==> src/rtl/cpu_boot_pkg.sv <==
// cpu_boot_pkg: shared state encodings, control-output bundle and counter
// sizing helper for the CPU boot sequencer.
// Contents: ST_* state constants, ctrl_t output bundle, decode_state(), cnt_width().
package cpu_boot_pkg;

  // Sequencer states. Kept as plain localparams so the encoding is stable
  // for anything that probes the state bus directly.
  typedef logic [2:0] boot_state_t;

  localparam boot_state_t ST_IDLE   = 3'd0;
  localparam boot_state_t ST_RESET  = 3'd1;
  localparam boot_state_t ST_LOAD   = 3'd2;
  localparam boot_state_t ST_SETTLE = 3'd3;
  localparam boot_state_t ST_RUN    = 3'd4;
  localparam boot_state_t ST_DONE   = 3'd5;

  // Control outputs that are pure functions of the sequencer state.
  typedef struct packed {
    logic clk_en;
    logic sync_rst;
    logic sys_en;
    logic prog_ready;
    logic running;
    logic done;
  } ctrl_t;

  function automatic ctrl_t decode_state(input boot_state_t s);
    ctrl_t c;
    c = '0;
    case (s)
      ST_RESET: begin
        c.clk_en   = 1'b1;
        c.sync_rst = 1'b1;
      end
      ST_LOAD: begin
        c.clk_en     = 1'b1;
        c.prog_ready = 1'b1;
      end
      ST_SETTLE: begin
        c.clk_en = 1'b1;
      end
      ST_RUN: begin
        c.clk_en  = 1'b1;
        c.sys_en  = 1'b1;
        c.running = 1'b1;
      end
      ST_DONE: begin
        c.done = 1'b1;
      end
      default: begin
        c = '0;
      end
    endcase
    return c;
  endfunction

  // Width of the shared phase counter: enough bits to hold the largest of
  // the three phase lengths. Never narrower than one bit.
  function automatic int cnt_width(input int a, input int b, input int c);
    int m;
    int w;
    m = a;
    if (b > m) m = b;
    if (c > m) m = c;
    w = $clog2(m + 1);
    return (w < 1) ? 1 : w;
  endfunction

endpackage

==> src/rtl/cpu_boot_sequencer_counter.sv <==
// boot_down_counter: loadable down counter that stops at zero.
// Ports: clk/rst, i_load + i_load_val (reload), i_en (count), o_zero (count==0).
// The sequencer reloads it on every state entry, so one instance times all phases.
module boot_down_counter #(
  parameter int CW = 4
) (
  input  logic          clk,
  input  logic          rst,
  input  logic          i_load,
  input  logic [CW-1:0] i_load_val,
  input  logic          i_en,
  output logic          o_zero
);

  logic [CW-1:0] r_count;

  always_ff @(posedge clk or posedge rst) begin
    if (rst) begin
      r_count <= '0;
    end else if (i_load) begin
      r_count <= i_load_val;
    end else if (i_en && (r_count != '0)) begin
      r_count <= r_count - 1'b1;
    end
  end

  assign o_zero = (r_count == '0);

endmodule

==> src/rtl/cpu_boot_sequencer.sv <==
// cpu_boot_sequencer: power-up sequencer in front of CPU_TopLevel. Walks
// IDLE->RESET->LOAD->SETTLE->RUN->DONE, streams the program image into
// instruction memory during LOAD and stops the core on halt or watchdog.
// Ports: clk/rst; i_Start, i_HaltIn; program stream i_ProgValid/i_ProgData/
// i_ProgLast with o_ProgReady; CPU controls o_ClkEnOut/o_SyncRstOut/
// o_SystemEnOut; memory write port o_InstrWrite*; status o_Running/o_Done/
// o_TimeoutFlag/o_OverflowFlag.
module cpu_boot_sequencer
  import cpu_boot_pkg::*;
#(
  parameter int DATABITWIDTH   = 16,
  parameter int IADDRBITWIDTH  = 10,
  parameter int RSTCYCLES      = 2,
  parameter int SETTLECYCLES   = 3,
  parameter int WATCHDOGCYCLES = 1024
) (
  input  logic                     clk,
  input  logic                     rst,
  input  logic                     i_Start,
  input  logic                     i_HaltIn,
  input  logic                     i_ProgValid,
  input  logic [DATABITWIDTH-1:0]  i_ProgData,
  input  logic                     i_ProgLast,
  output logic                     o_ProgReady,
  output logic                     o_ClkEnOut,
  output logic                     o_SyncRstOut,
  output logic                     o_SystemEnOut,
  output logic                     o_InstrWriteEn,
  output logic [IADDRBITWIDTH-1:0] o_InstrWriteAddr,
  output logic [DATABITWIDTH-1:0]  o_InstrWriteData,
  output logic                     o_Running,
  output logic                     o_Done,
  output logic                     o_TimeoutFlag,
  output logic                     o_OverflowFlag
);

  localparam int CW    = cnt_width(RSTCYCLES, SETTLECYCLES, WATCHDOGCYCLES);
  localparam bit WD_EN = (WATCHDOGCYCLES > 0);

  // Each phase lasts N cycles, so the counter is loaded with N-1 on entry
  // and the exit transition fires in the cycle it reads zero.
  localparam logic [CW-1:0] RST_LOAD = CW'(RSTCYCLES - 1);
  localparam logic [CW-1:0] SET_LOAD = CW'(SETTLECYCLES - 1);
  localparam logic [CW-1:0] WD_LOAD  = WD_EN ? CW'(WATCHDOGCYCLES - 1) : '0;

  boot_state_t              r_state;
  ctrl_t                    r_ctrl;
  logic [IADDRBITWIDTH-1:0] r_addr;
  logic                     r_ovf;
  logic                     r_to;

  boot_state_t              w_next;
  logic                     w_accept;
  logic                     w_set_ovf;
  logic                     w_set_to;
  logic                     w_cnt_load;
  logic [CW-1:0]            w_cnt_val;
  logic                     w_cnt_en;
  logic                     w_cnt_zero;

  // ProgReady is high exactly in LOAD, so this also gates ProgValid there.
  assign w_accept = r_ctrl.prog_ready && i_ProgValid;

  always_comb begin
    w_next    = r_state;
    w_set_ovf = 1'b0;
    w_set_to  = 1'b0;
    case (r_state)
      ST_IDLE, ST_DONE: begin
        if (i_Start) w_next = ST_RESET;
      end
      ST_RESET: begin
        if (w_cnt_zero) w_next = ST_LOAD;
      end
      ST_LOAD: begin
        if (w_accept) begin
          if (i_ProgLast) begin
            w_next = ST_SETTLE;
          end else if (r_addr == '1) begin
            // Memory full without an end marker: stop loading, flag it.
            w_next    = ST_SETTLE;
            w_set_ovf = 1'b1;
          end
        end
      end
      ST_SETTLE: begin
        if (w_cnt_zero) w_next = ST_RUN;
      end
      ST_RUN: begin
        // Halt has priority over a simultaneous watchdog expiry.
        if (i_HaltIn) begin
          w_next = ST_DONE;
        end else if (WD_EN && w_cnt_zero) begin
          w_next   = ST_DONE;
          w_set_to = 1'b1;
        end
      end
      default: begin
        w_next = ST_IDLE;
      end
    endcase
  end

  // Reload the shared counter on every state change with the length of the
  // phase being entered.
  always_comb begin
    w_cnt_val = '0;
    case (w_next)
      ST_RESET:  w_cnt_val = RST_LOAD;
      ST_SETTLE: w_cnt_val = SET_LOAD;
      ST_RUN:    w_cnt_val = WD_LOAD;
      default:   w_cnt_val = '0;
    endcase
  end

  assign w_cnt_load = (w_next != r_state);
  assign w_cnt_en   = (r_state == ST_RESET) || (r_state == ST_SETTLE) ||
                      (r_state == ST_RUN);

  boot_down_counter #(
    .CW(CW)
  ) u_phase_cnt (
    .clk       (clk),
    .rst       (rst),
    .i_load    (w_cnt_load),
    .i_load_val(w_cnt_val),
    .i_en      (w_cnt_en),
    .o_zero    (w_cnt_zero)
  );

  always_ff @(posedge clk or posedge rst) begin
    if (rst) begin
      r_state <= ST_IDLE;
      r_ctrl  <= '0;
      r_addr  <= '0;
      r_ovf   <= 1'b0;
      r_to    <= 1'b0;
    end else begin
      r_state <= w_next;
      // Decode the next state so the control outputs are glitch-free flops
      // that change on the same edge as the state.
      r_ctrl  <= decode_state(w_next);

      if (w_next == ST_RESET) begin
        r_addr <= '0;
      end else if (w_accept) begin
        r_addr <= r_addr + 1'b1;
      end

      // Flags survive DONE and are cleared only when a new sequence starts.
      if (w_next == ST_RESET) begin
        r_ovf <= 1'b0;
        r_to  <= 1'b0;
      end else begin
        if (w_set_ovf) r_ovf <= 1'b1;
        if (w_set_to)  r_to  <= 1'b1;
      end
    end
  end

  assign o_ProgReady      = r_ctrl.prog_ready;
  assign o_ClkEnOut       = r_ctrl.clk_en;
  assign o_SyncRstOut     = r_ctrl.sync_rst;
  assign o_SystemEnOut    = r_ctrl.sys_en;
  assign o_Running        = r_ctrl.running;
  assign o_Done           = r_ctrl.done;
  assign o_TimeoutFlag    = r_to;
  assign o_OverflowFlag   = r_ovf;

  // Write port is combinational so an accepted word lands in the same cycle.
  // Data is zeroed when idle to keep the bus quiet.
  assign o_InstrWriteEn   = w_accept;
  assign o_InstrWriteAddr = r_addr;
  assign o_InstrWriteData = w_accept ? i_ProgData : '0;

endmodule

==> config.mk <==
export PLATFORM = asap7
export DESIGN_NAME = cpu_boot_sequencer
export DESIGN_NICKNAME = d
export VERILOG_FILES = /design/src/rtl/cpu_boot_pkg.sv /design/src/rtl/cpu_boot_sequencer_counter.sv /design/src/rtl/cpu_boot_sequencer.sv
export SDC_FILE = /design/constraint.sdc
export NUM_CORES = 1
export LEC_CHECK = 0
export BUFFER_PORTS_ARGS = -buffer_cell BUFx2_ASAP7_75t_R
export CELL_PAD_IN_SITES_DETAIL_PLACEMENT = 2
export CELL_PAD_IN_SITES_GLOBAL_PLACEMENT = 2
export CORE_ASPECT_RATIO = 0.7
export CORE_MARGIN = 1
export CORE_UTILIZATION = 34
export CORNER = WC
export DETAILED_ROUTE_END_ITERATION = 7
export HOLD_SLACK_MARGIN = 12.0
export PLACE_DENSITY_LB_ADDON = 0.25
export SLEW_MARGIN = 5
export SYNTH_ARGS = -nofsm -noshare
export SYNTH_HDL_FRONTEND = slang
export SYNTH_SLANG_ARGS = --single-unit
==> constraint.sdc <==
# times in ps, capacitances in fF
create_clock -name clk -period 580 [get_ports clk]
set_input_delay 58 -clock clk [delete_from_list [all_inputs] [get_ports clk]]
set_output_delay 58 -clock clk [all_outputs]
set_load 1 [all_outputs]
# --- After elaboration in Yosys (flattened, before gate mapping) ---
# Index checks and enable logic that the tools add are counted.
word_totals:
  wordCells: 68
  ff_bits: 31
  in_bits: 22
  ramBits: 0
  latchBits: 0
  rom_bits: 0
  n_memories: 0
  out_inout_bits: 35
classes:
  n_mul: 0
  div_mod_pow: 0
  eq_ne: 12
  reduce_logical: 13
  n_shift: 0
  muxes: 31
  magnitude_cmp: 0
  bitwise_logic: 0
  add_sub_neg: 2
ops:
  columns: ["operator", "n"]
  rows:
  - ["$pmux 10 s3", 1]
  - ["$mux 3", 8]
  - ["$mux 11", 2]
  - ["$mux 10", 2]
  - ["$mux 1", 16]
  - ["$mux 16", 1]
  - ["$pmux 3 s5", 1]
  - ["$eq 3x2->1 const B", 4]
  - ["$eq 3x3->1 const B", 4]
  - ["$logic_not 11->1", 1]
  - ["$reduce_bool 11->1", 1]
  - ["$sub 11x1->11 const B", 1]
  - ["$add 10x1->10 const B", 1]
  - ["$eq 10x10->1 const B", 1]
  - ["$reduce_bool 2->1", 4]
  - ["$eq 3x1->1 const B", 2]
  - ["$reduce_or 4->1", 1]
  - ["$logic_not 3->1", 1]
  - ["$ne 3x3->1", 1]
  - ["$logic_and 1x1->1", 2]
  - ["$logic_or 1x1->1", 2]
  - ["$reduce_or 2->1", 1]

# --- Logic depth before layout (Yosys ltp) ---
# Gate-level depths: netlist of the first run.
logic_depth:
  word_depth: 8
  ltp_mapped: 10
  mapped_depth_nobuf: 8

# --- Hierarchy ---
# From an unflattened synthesis of the first run, not the netlist that was laid out.
unflattened:
  hier_cells: 227
  hier_area_um2: 30.079
modules_own_cells:
  columns: ["module", "instances", "area_per_inst_um2", "cells_each", "seq_area_each_um2"]
  rows:
  - ["cpu_boot_sequencer", 1, 17.802, 138, 7.582]
  - ["boot_down_counter", 1, 12.276, 89, 4.170]

# --- Least setup slack after synthesis of the first run ---
# No wires, ideal clock.
synth_timing:
  path_type: "reg2reg"
  start: "register u_phase_cnt.r_count[0]"
  end: "register u_phase_cnt.r_count[8]"
  t_arrival_ps: 474.6
  path_stages_with_launch: 11
  n_path_buf: 2
  setup_ps: 38.3
  slack_ps: 67.1
  period_less_slack_ps: 512.9
  t_required_ps: 541.7
  cell_sequence: "DFFASRHQNx1 > AND4x1 > BUFx6f > AND5x2 > OAI22x1 > NOR3x2 > INVx4 > OA21x2 > BUFx6f > AO21x1 > AOI21x1"
synth_between:
  elab_chain_cells: 7
  word_cells_on_any_way: 17
  cone_classes: "1 x add/sub; 4 x eq/ne; 8 x mux; 4 x reduce/logical"
synth_rtl:
  columns: ["element", "line_no", "text"]
  rows:
  - ["start: declaration", "cpu_boot_sequencer_counter.sv:15", "logic [CW-1:0] r_count;"]
  - ["start signal: assignment", "cpu_boot_sequencer_counter.sv:21", "r_count <= i_load_val;"]
  - ["start signal: assignment", "cpu_boot_sequencer_counter.sv:23", "r_count <= r_count - 1'b1;"]
  - ["$logic_not 11->1 (*)", "cpu_boot_sequencer_counter.sv:27", "assign o_zero = (r_count == '0);"]
  - ["$mux 3", "cpu_boot_sequencer.sv:93", "end else if (WD_EN && w_cnt_zero) begin"]
  - ["$mux 3", "cpu_boot_sequencer.sv:91", "if (i_HaltIn) begin"]
  - ["$pmux 3 s5 (*)", "cpu_boot_sequencer.sv:68", "case (r_state)"]
  - ["via w_next[0]", "cpu_boot_sequencer.sv:52", "boot_state_t w_next;"]
  - ["$eq 3x3->1 (tied with other cells)", "cpu_boot_sequencer.sv:108", "case (w_next)"]
  - ["$pmux 10 s3", "cpu_boot_sequencer.sv:108", null]
  - ["$mux 11", "cpu_boot_sequencer_counter.sv:20", "end else if (i_load) begin"]
# Mark *: on every way through the listed nets, which the timed path passes. The rest lies on a longest branch. The select of a mux whose other input is x is not followed.
# A chain may end at the register's enable or synchronous reset.

# --- Final worst setup path of the first run ---
layout_timing:
  start: "register u_phase_cnt.r_count[2]"
  end: "register u_phase_cnt.r_count[6]"
# Same word-level chain as after synthesis.

==> flow_summary.yaml, run 1 <==
global_route:
  grt_pass1_wl_um: 1090
  grt_max_degree: 32
  grt-ovfl-total: 0
  grt_usage_pct: 7.00
  grt_pass1_vias: 2231
setup_path:
  r2r-end: "u_phase_cnt.r_count[6]"
  arrival_ps: 580
  reg2reg_depth: 8
  critPathCaptureType: "register"
  criticalPathCategory: "register to register"
  cp_data_required_time_ps: 623
  critPathMaxFanout: 16
  r2r_start: "u_phase_cnt.r_count[2]"
  start_kind: "register"
  rrSetupSlack_ps: 43
timing:
  finalSetupViolCount: 0
  final_max_slew_viol_count: 0
  fmax_mhz: 1860
  worst_slew_pin_slew_ps: 212
  skew_ps: 5.06
  timing.setup.tns_ps: 0
  hold_viol: 0
  holdWs_ps: 17.7
  post-route-min-period_ps: 537
  period_share_pct: 92.6
  rsz0062_at_grt: "no"
  max-slew-margin-rel_pct: 33.7
clock_tree:
  postCtsSetupBuffers: 0
  clkSinkCount: 31
  cts_max_level: 2
  clk_path_buf_depth: 2
  numCtsBuffers: 5
  cts.clk_slew.worst_paths_ps: 31
  cts_hold_buf: 0
  tritoncts: "built"
  cts-resized-gates: 0
  clkLatencyLatePin_ps: 78
  cts_root_buf: "BUFx4"
layout:
  syn2layout_area_growth_pct: 27.8
  fill_cells: 570
  nNetsFinal: 336
  final_cell_mix: "68 x BUFx2, 36 x INVx1, 34 x AND3x1"
  antenna_cells: 0
  drive_gt1_share_pct: 34.7
  final_common_cell: "BUFx2"
detailed_routing:
  drt-wirelength-per-cell_um: 1.86
  routed_wl_um: 685
  m3_length_um: 283
  m2_length_um: 310
  drt-initial-drc-count: 37
  routed_via_density: 6.26
  dr.pass1.iters: 4
  drc: 0
  ant_nets: 0
  wl_m4_um: 72
  vias: 2302
  top_layer: "M5"
logic_synthesis:
  syn_avg_cell_area_um2: 0.129
  netlist.area_leader.share_pct: 41.5
  synth_warnings: 1
  synth_area_leaders: "DFFASRHQNx1 41%, AND3x1 10%, INVx1 5.7%, AO21x1 5.6%, NAND2x1 4.6%"
  yosysTopAreaCell: "DFFASRHQNx1"
  synthDistinctLibCells: 28
  synth_area_um2: 28.3
  syn_inst: 219
  synth-seq-cells: 31
  synth_seq_area_share_pct: 41.5
floorplan:
  pin_count: 57
  placementRows: 27
  coreArea_um2: 79.1
  die_h_um: 9.64
  start_util_pct: 35.8
  die-area_um2: 124
  die_x_um: 12.9
placed_design:
  place_congestion: 0.540
  dp_hpwl_um: 551
  port_buffers: 56
min_path:
  hold_path_end: "o_OverflowFlag"
  min_path_cells: 3
  hp-class: "input pin to register"
  min_from: "i_ProgLast"
run:
  maxCapViolCount: 0
power:
  vdd_drop_max_mv: 2.15
  p_leak_nw: 426
  power_density_mw_per_mm2: 5650
outcome:
  status: "finished clean"
[power by group]
group	leakage, nW	switching [W]	internal, W
registers	64.4	0.0000110	0.0000540
logic	346	0.0000529	0.0000475
clock network	15.8	0.0000166	0.0000223
[flip-flops by register name, summed over array words and instances, names as in the netlist]
signal / cells
o_Done: 1
o_InstrWriteAddr: 10
o_ProgReady: 1
r_state: 3
o_TimeoutFlag: 1
o_ClkEnOut: 1
o_OverflowFlag: 1
u_phase_cnt.r_count: 11
o_SyncRstOut: 1
o_Running: 1
[worst max path at each step]
stage                                 startpoint  slack [ps]  cells past startpoint                      to
after floorplan           u_phase_cnt.r_count[0]          67                     10  u_phase_cnt.r_count[8]
after global placement    u_phase_cnt.r_count[2]          59                      8  u_phase_cnt.r_count[6]
after detailed placement  u_phase_cnt.r_count[2]          43                      8  u_phase_cnt.r_count[6]
after CTS                 u_phase_cnt.r_count[2]          42                      8  u_phase_cnt.r_count[6]
after global routing      u_phase_cnt.r_count[1]          26                      8  u_phase_cnt.r_count[6]
final                     u_phase_cnt.r_count[2]          43                      8  u_phase_cnt.r_count[6]
[through the flow]
step | total power (W) | worst slack [ps] | instance area, um^2 | utilization, % | std cells
floorplan | 0.000147 | 67.1 | 29.7 | - | 249
global placement | 0.000165 | 58.6 | 35.3 | 44.6 | 361
detailed placement | 0.000167 | 43.3 | 35.3 | 44.6 | 361
CTS | 0.000206 | 42.4 | 36.2 | 45.8 | 368
global route | 0.000214 | 25.7 | 36.2 | 45.8 | 368
finish | 0.000205 | 43.0 | 36.2 | 45.8 | 368
[cells in the mapped netlist (all sizes together)]
cell type / number
AND2: 9
AND3: 34
AND4: 4
AND5: 1
AO21: 18
AO32: 1
AOI21: 6
AOI22: 6
BUF: 10
DFFASRHQN: 31
INV: 39
NAND2: 15
NOR2: 5
NOR3: 2
OA21: 8
OA211: 1
OAI21: 2
OAI22: 1
OR2: 6
OR3: 8
OR4: 4
OR5: 2
TIEHI: 1
XNOR2: 5
[cell families (layout without fill, tap and decap cells)]
family | after synthesis | count (layout) | synth area share (%)
AO/OA/AOI/OAI | 43 | 43 | 16.2
other | 1 | 31 | 0.154
AND/OR/NAND/NOR | 90 | 90 | 30.1
XOR/XNOR | 5 | 5 | 2.83
buffers and inverters | 49 | 114 | 9.31
flip-flops | 31 | 31 | 41.5
[layer usage]
layer	up-vias	track usage (%)
M4	21	4.15
M2	1290	16.8
M1	885	-
M7	-	0
M5	0	1.77
M6	0	0
M3	106	11.8
[final cells by class]
cell class	count	area, um^2	area share (%)
multi-input cells	138	13.9	38.4
tie cells	31	1.36	3.74
repair buffers	68	4.96	13.7
well taps	54	1.57	4.35
inverters	39	1.78	4.91
flip-flops and latches	31	11.8	32.4
clock buffers	7	0.889	2.46
[critical path, cell delays in order (launching register included)]
cell and delay, ps:
DFFASRHQNx1 110, AND4x1 83, AND5x2 73, OAI22x1 28
NOR3x2 37, INVx4 21, OA21x2 72, AO21x1 51
AOI22x1 23
(Power assumes the default switching activity.)
==> run 2: changes to the inputs <==
--- a/config.mk
+++ b/config.mk
@@ -15,6 +15,7 @@
 export DETAILED_ROUTE_END_ITERATION = 7
 export HOLD_SLACK_MARGIN = 12.0
 export PLACE_DENSITY_LB_ADDON = 0.25
+export RECOVER_POWER = 25
 export SLEW_MARGIN = 5
 export SYNTH_ARGS = -nofsm -noshare
 export SYNTH_HDL_FRONTEND = slang
==> flow_summary.yaml, run 2 (same netlist as run 1, synthesis figures left out) <==
timing:
  final_max_slew_viol_count: 32
  period_share_pct: 92.6
  post-route-min-period_ps: 537
  hold_viol: 0
  skew_ps: 5.06
  timing.setup.tns_ps: 0
  worst_slew_pin_slew_ps: 412
  finalSetupViolCount: 0
  fmax_mhz: 1860
  rsz0062_at_grt: "no"
  max-slew-margin-rel_pct: -28.8
layout:
  ff_latch_area_um2: 11.8
  largest_register_ffs: 11
  final_common_cell: "BUFx2"
  fill_cells: 571
  top_register: "u_phase_cnt.r_count"
  nNetsFinal: 336
  final_cell_mix: "68 x BUFx2, 37 x INVx1, 34 x AND3x1"
  antenna_cells: 0
  syn2layout_area_growth_pct: 27.7
  drive_gt1_share_pct: 34.4
  fin_util_pct: 45.8
  multi_input_area_um2: 13.9
setup_path:
  r2r-end: "u_phase_cnt.r_count[6]"
  criticalPathCategory: "register to register"
  critPathMaxFanout: 16
  cp-endpoint: "u_phase_cnt.r_count[6]"
  start_kind: "register"
  rrSetupSlack_ps: 43
  r2r_start: "u_phase_cnt.r_count[2]"
  cp_data_required_time_ps: 623
  critPathCaptureType: "register"
  reg2reg_depth: 8
  crit_start: "u_phase_cnt.r_count[2]"
  arrival_ps: 580
floorplan:
  pin_count: 57
  start_util_pct: 35.8
  placementRows: 27
  die-area_um2: 124
  coreArea_um2: 79.1
  die_h_um: 9.64
  die_x_um: 12.9
power:
  p_leak_nw: 426
  vdd_drop_max_mv: 2.15
  power_density_mw_per_mm2: 5650
clock_tree:
  cts.clk_slew.worst_paths_ps: 31
  cts-resized-gates: 0
  postCtsSetupBuffers: 0
  tritoncts: "built"
  cts_hold_buf: 0
  numCtsBuffers: 5
  clkLatencyLatePin_ps: 78
  cts_max_level: 2
  clk_path_buf_depth: 2
  clkSinkCount: 31
  cts_root_buf: "BUFx4"
global_route:
  grt_pass1_wl_um: 1090
  grt_usage_pct: 7.00
  grt_pass1_vias: 2231
  grt_max_degree: 32
  grt-ovfl-total: 0
placed_design:
  place_congestion: 0.540
  dp_hpwl_um: 551
  port_buffers: 56
detailed_routing:
  routed_wl_um: 685
  routed_via_density: 6.26
  vias: 2302
  dr.pass1.iters: 4
  drt-initial-drc-count: 37
  ant_nets: 0
  drc: 0
  wl_m4_um: 72
  drt-wirelength-per-cell_um: 1.86
  m2_length_um: 310
  m3_length_um: 283
outcome:
  violations: "slew limit"
  status: "complete, but fails checks"
min_path:
  hp-class: "input pin to register"
run:
  maxCapViolCount: 0
## run 2: final cells by class
class | count | share of cell area [%]
Timing Repair Buffer | 68 | 13.7
Clock buffer | 7 | 2.46
Tie cell | 31 | 3.75
Tap cell | 54 | 4.35
Sequential cell | 31 | 32.5
Inverter | 39 | 4.87
Multi-Input combinational cell | 138 | 38.4
## run 2: worst min path at each step
stage	startpoint	endpoint	cells past startpoint
4_1_cts	i_ProgLast	o_OverflowFlag	3
3_5_place_dp	o_OverflowFlag	o_OverflowFlag	1
6_report	i_ProgLast	o_OverflowFlag	3
5_1_grt	i_ProgLast	o_OverflowFlag	3
3_3_place_gp	o_OverflowFlag	o_OverflowFlag	1
2_1_floorplan	i_ProgLast	o_OverflowFlag	2
## run 2: power breakdown
group          leakage, nW  switching (W)  internal (W)
clock                 15.8      0.0000166     0.0000223
sequential            64.4      0.0000110     0.0000540
combinational          345      0.0000529     0.0000475
total                  426      0.0000804      0.000124
## run 2: critical path, stage by stage (launching register included)
cell and delay [ps]:
DFFASRHQNx1 110, AND4x1 83, AND5x2 73, OAI22x1 28
NOR3x2 37, INVx4 21, OA21x2 72, AO21x1 51
AOI22x1 23
## run 2: per-layer routing
| layer | up-vias | track usage, % | part of all wire [%] |
|---|---|---|---|
| M5 | 0 | 1.77 | 2.6 |
| M6 | 0 | 0 | 0 |
| M2 | 1290 | 16.8 | 45 |
| M1 | 885 | - | - |
| M4 | 21 | 4.15 | 11 |
| M7 | - | 0 | 0 |
| M3 | 106 | 11.8 | 41 |
## run 2: metrics by stage
step                      area (um^2)  power [W]  hold slack (ps)  instances  setup slack [ps]
final                            36.2   0.000205             17.7        368              43.0
after global routing             36.2   0.000214             17.7        368              25.7
after CTS                        36.2   0.000206             18.4        368              42.4
after detailed placement         35.3   0.000167             85.6        361              43.3
after global placement           35.3   0.000165             85.1        361              58.6
after floorplan                  29.7   0.000147             72.8        249              67.1
==> run 3: changes to the inputs <==
--- a/config.mk
+++ b/config.mk
@@ -10,7 +10,7 @@
 export CELL_PAD_IN_SITES_GLOBAL_PLACEMENT = 2
 export CORE_ASPECT_RATIO = 0.7
 export CORE_MARGIN = 1
-export CORE_UTILIZATION = 34
+export CORE_UTILIZATION = 35
 export CORNER = WC
 export DETAILED_ROUTE_END_ITERATION = 7
 export HOLD_SLACK_MARGIN = 12.0
==> constraint.sdc (replaced) <==
# times in ps, capacitances in fF
create_clock -name clk -period 680 [get_ports clk]
set_input_delay 68 -clock clk [delete_from_list [all_inputs] [get_ports clk]]
set_output_delay 68 -clock clk [all_outputs]
set_load 1 [all_outputs]
==> flow_summary.yaml, run 3 (same netlist as run 1, synthesis figures left out) <==
global_route:
  grt_max_degree: 32
  grt_usage_pct: 7.10
  grt_pass1_wl_um: 1090
  grt_pass1_vias: 2199
  grt-ovfl-total: 0
power:
  power_density_mw_per_mm2: 4850
  p_leak_nw: 413
  vdd_drop_max_mv: 1.85
layout:
  fin_cells: 359
  final_common_cell: "BUFx2"
  antenna_cells: 0
  nNetsFinal: 326
  final_cell_mix: "58 x BUFx2, 37 x INVx1, 34 x AND3x1"
  final_cell_area_um2: 35.5
  largest_register_ffs: 11
  fill_cells: 525
  syn2layout_area_growth_pct: 25.4
  drive_gt1_share_pct: 32.5
  top_register: "u_phase_cnt.r_count"
timing:
  max-slew-margin-rel_pct: -29.3
  hold_viol: 0
  rsz0062_at_grt: "no"
  holdWs_ps: 28.9
  fmax_mhz: 1760
  final_max_slew_viol_count: 32
  skew_ps: 5.35
  timing.setup.tns_ps: 0
  finalSetupViolCount: 0
  post-route-min-period_ps: 567
  period_share_pct: 83.5
  fin_ws_ps: 113
  worst_slew_pin_slew_ps: 414
setup_path:
  cp_data_required_time_ps: 724
  crit_slowest_cell: "DFFASRHQNx1"
  critPathMaxFanout: 16
  worst-path-buf-inv: 1
  criticalPathCategory: "register to register"
  worstPathCellList: "AND4x1, AND5x2, OAI22x1, NOR3x2, INVx4, OA21x2, AO21x1, AOI22x1"
  start_kind: "register"
  arrival_ps: 612
  path_delay_family: "simple AND/OR/NAND/NOR gates"
  cpPeakStageDelay_ps: 112
  critPathCaptureType: "register"
detailed_routing:
  drt-wirelength-per-cell_um: 1.89
  ant_nets: 0
  drt-initial-drc-count: 15
  routed_wl_um: 679
  vias: 2221
  m2_length_um: 297
  dr.pass1.iters: 4
  drc: 0
  wl_m4_um: 78
  m3_length_um: 290
  routed_via_density: 6.19
floorplan:
  die_x_um: 12.8
  pin_count: 57
  coreArea_um2: 77.9
  start_util_pct: 36.4
  die-area_um2: 122
  placementRows: 27
  die_h_um: 9.53
clock_tree:
  cts-resized-gates: 0
  clk_path_buf_depth: 2
  clkLatencyLatePin_ps: 80
  cts_max_level: 2
  clkSinkCount: 31
  tritoncts: "built"
  numCtsBuffers: 5
  cts_hold_buf: 0
  cts_root_buf: "BUFx4"
  cts.clk_slew.worst_paths_ps: 33
  postCtsSetupBuffers: 0
run:
  maxCapViolCount: 0
outcome:
  violations: "slew limit"
  status: "complete, but fails checks"
placed_design:
  place_worst_setup_slack_ps: 117
  dp_hpwl_um: 529
  port_buffers: 56
  postPlaceCellArea_um2: 34.6
  place_congestion: 0.545
  dpl.cell_count: 351
min_path:
  hp-class: "input pin to register"
-- run 3: changes by cell type in the layout (fill, tap and decap cells not counted) --
| cell | delta |
|---|---|
| INVx3 | +1 |
| BUFx2 | -10 |
-- run 3: layout make-up --
cell class                 instances  area, um^2  area share (%)
tie                               31        1.36            3.81
clock inverter                     1      0.0729           0.205
clock buffer                       7       0.889            2.50
inverter                          39        1.76            4.96
timing repair buffer              58        4.23            11.9
sequential                        31        11.8            33.1
multi-input combinational        138        13.9            39.1
tap                               54        1.57            4.43
-- run 3: worst min-delay path, cell delays in order --
cell	delay (ps)
BUFx2	22
OR4x1	27
AOI21x1	14
-- run 3: worst paths after layout --
path | from | endpoint | slack (ps) | cells after the start
worst max register to register | u_phase_cnt.r_count[1] | u_phase_cnt.r_count[7] | 113 | 8
worst min-delay path | i_ProgLast | o_OverflowFlag | 29 | 3
worst min register to register | o_OverflowFlag | o_OverflowFlag | 86 | 1
worst max-delay path | u_phase_cnt.r_count[1] | u_phase_cnt.r_count[7] | 113 | 8
max in group asynchronous | rst | r_state[0] | 509 | 2
min in group asynchronous | rst | o_InstrWriteAddr[6] | 101 | 2
-- run 3: power by group --
group / total, W / switching [W] / internal, W
sequential: 0.0000592 / 0.0000130 / 0.0000461
combinational: 0.0000790 / 0.0000406 / 0.0000381
clock: 0.0000344 / 0.0000149 / 0.0000195
-- run 3: through the flow --
stage          util, %  power [W]
2_1_floorplan        -   0.000125
3_3_place_gp      44.4   0.000137
3_5_place_dp      44.4   0.000139
4_1_cts           45.6   0.000174
5_1_grt           45.6   0.000180
6_report          45.6   0.000173
-- run 3: layer usage --
metal,track usage (%),part of all wire [%]
M4,4.76,11
M3,12.3,43
M7,0,0
M6,0,0
M2,16.4,44
M5,1.40,1.8
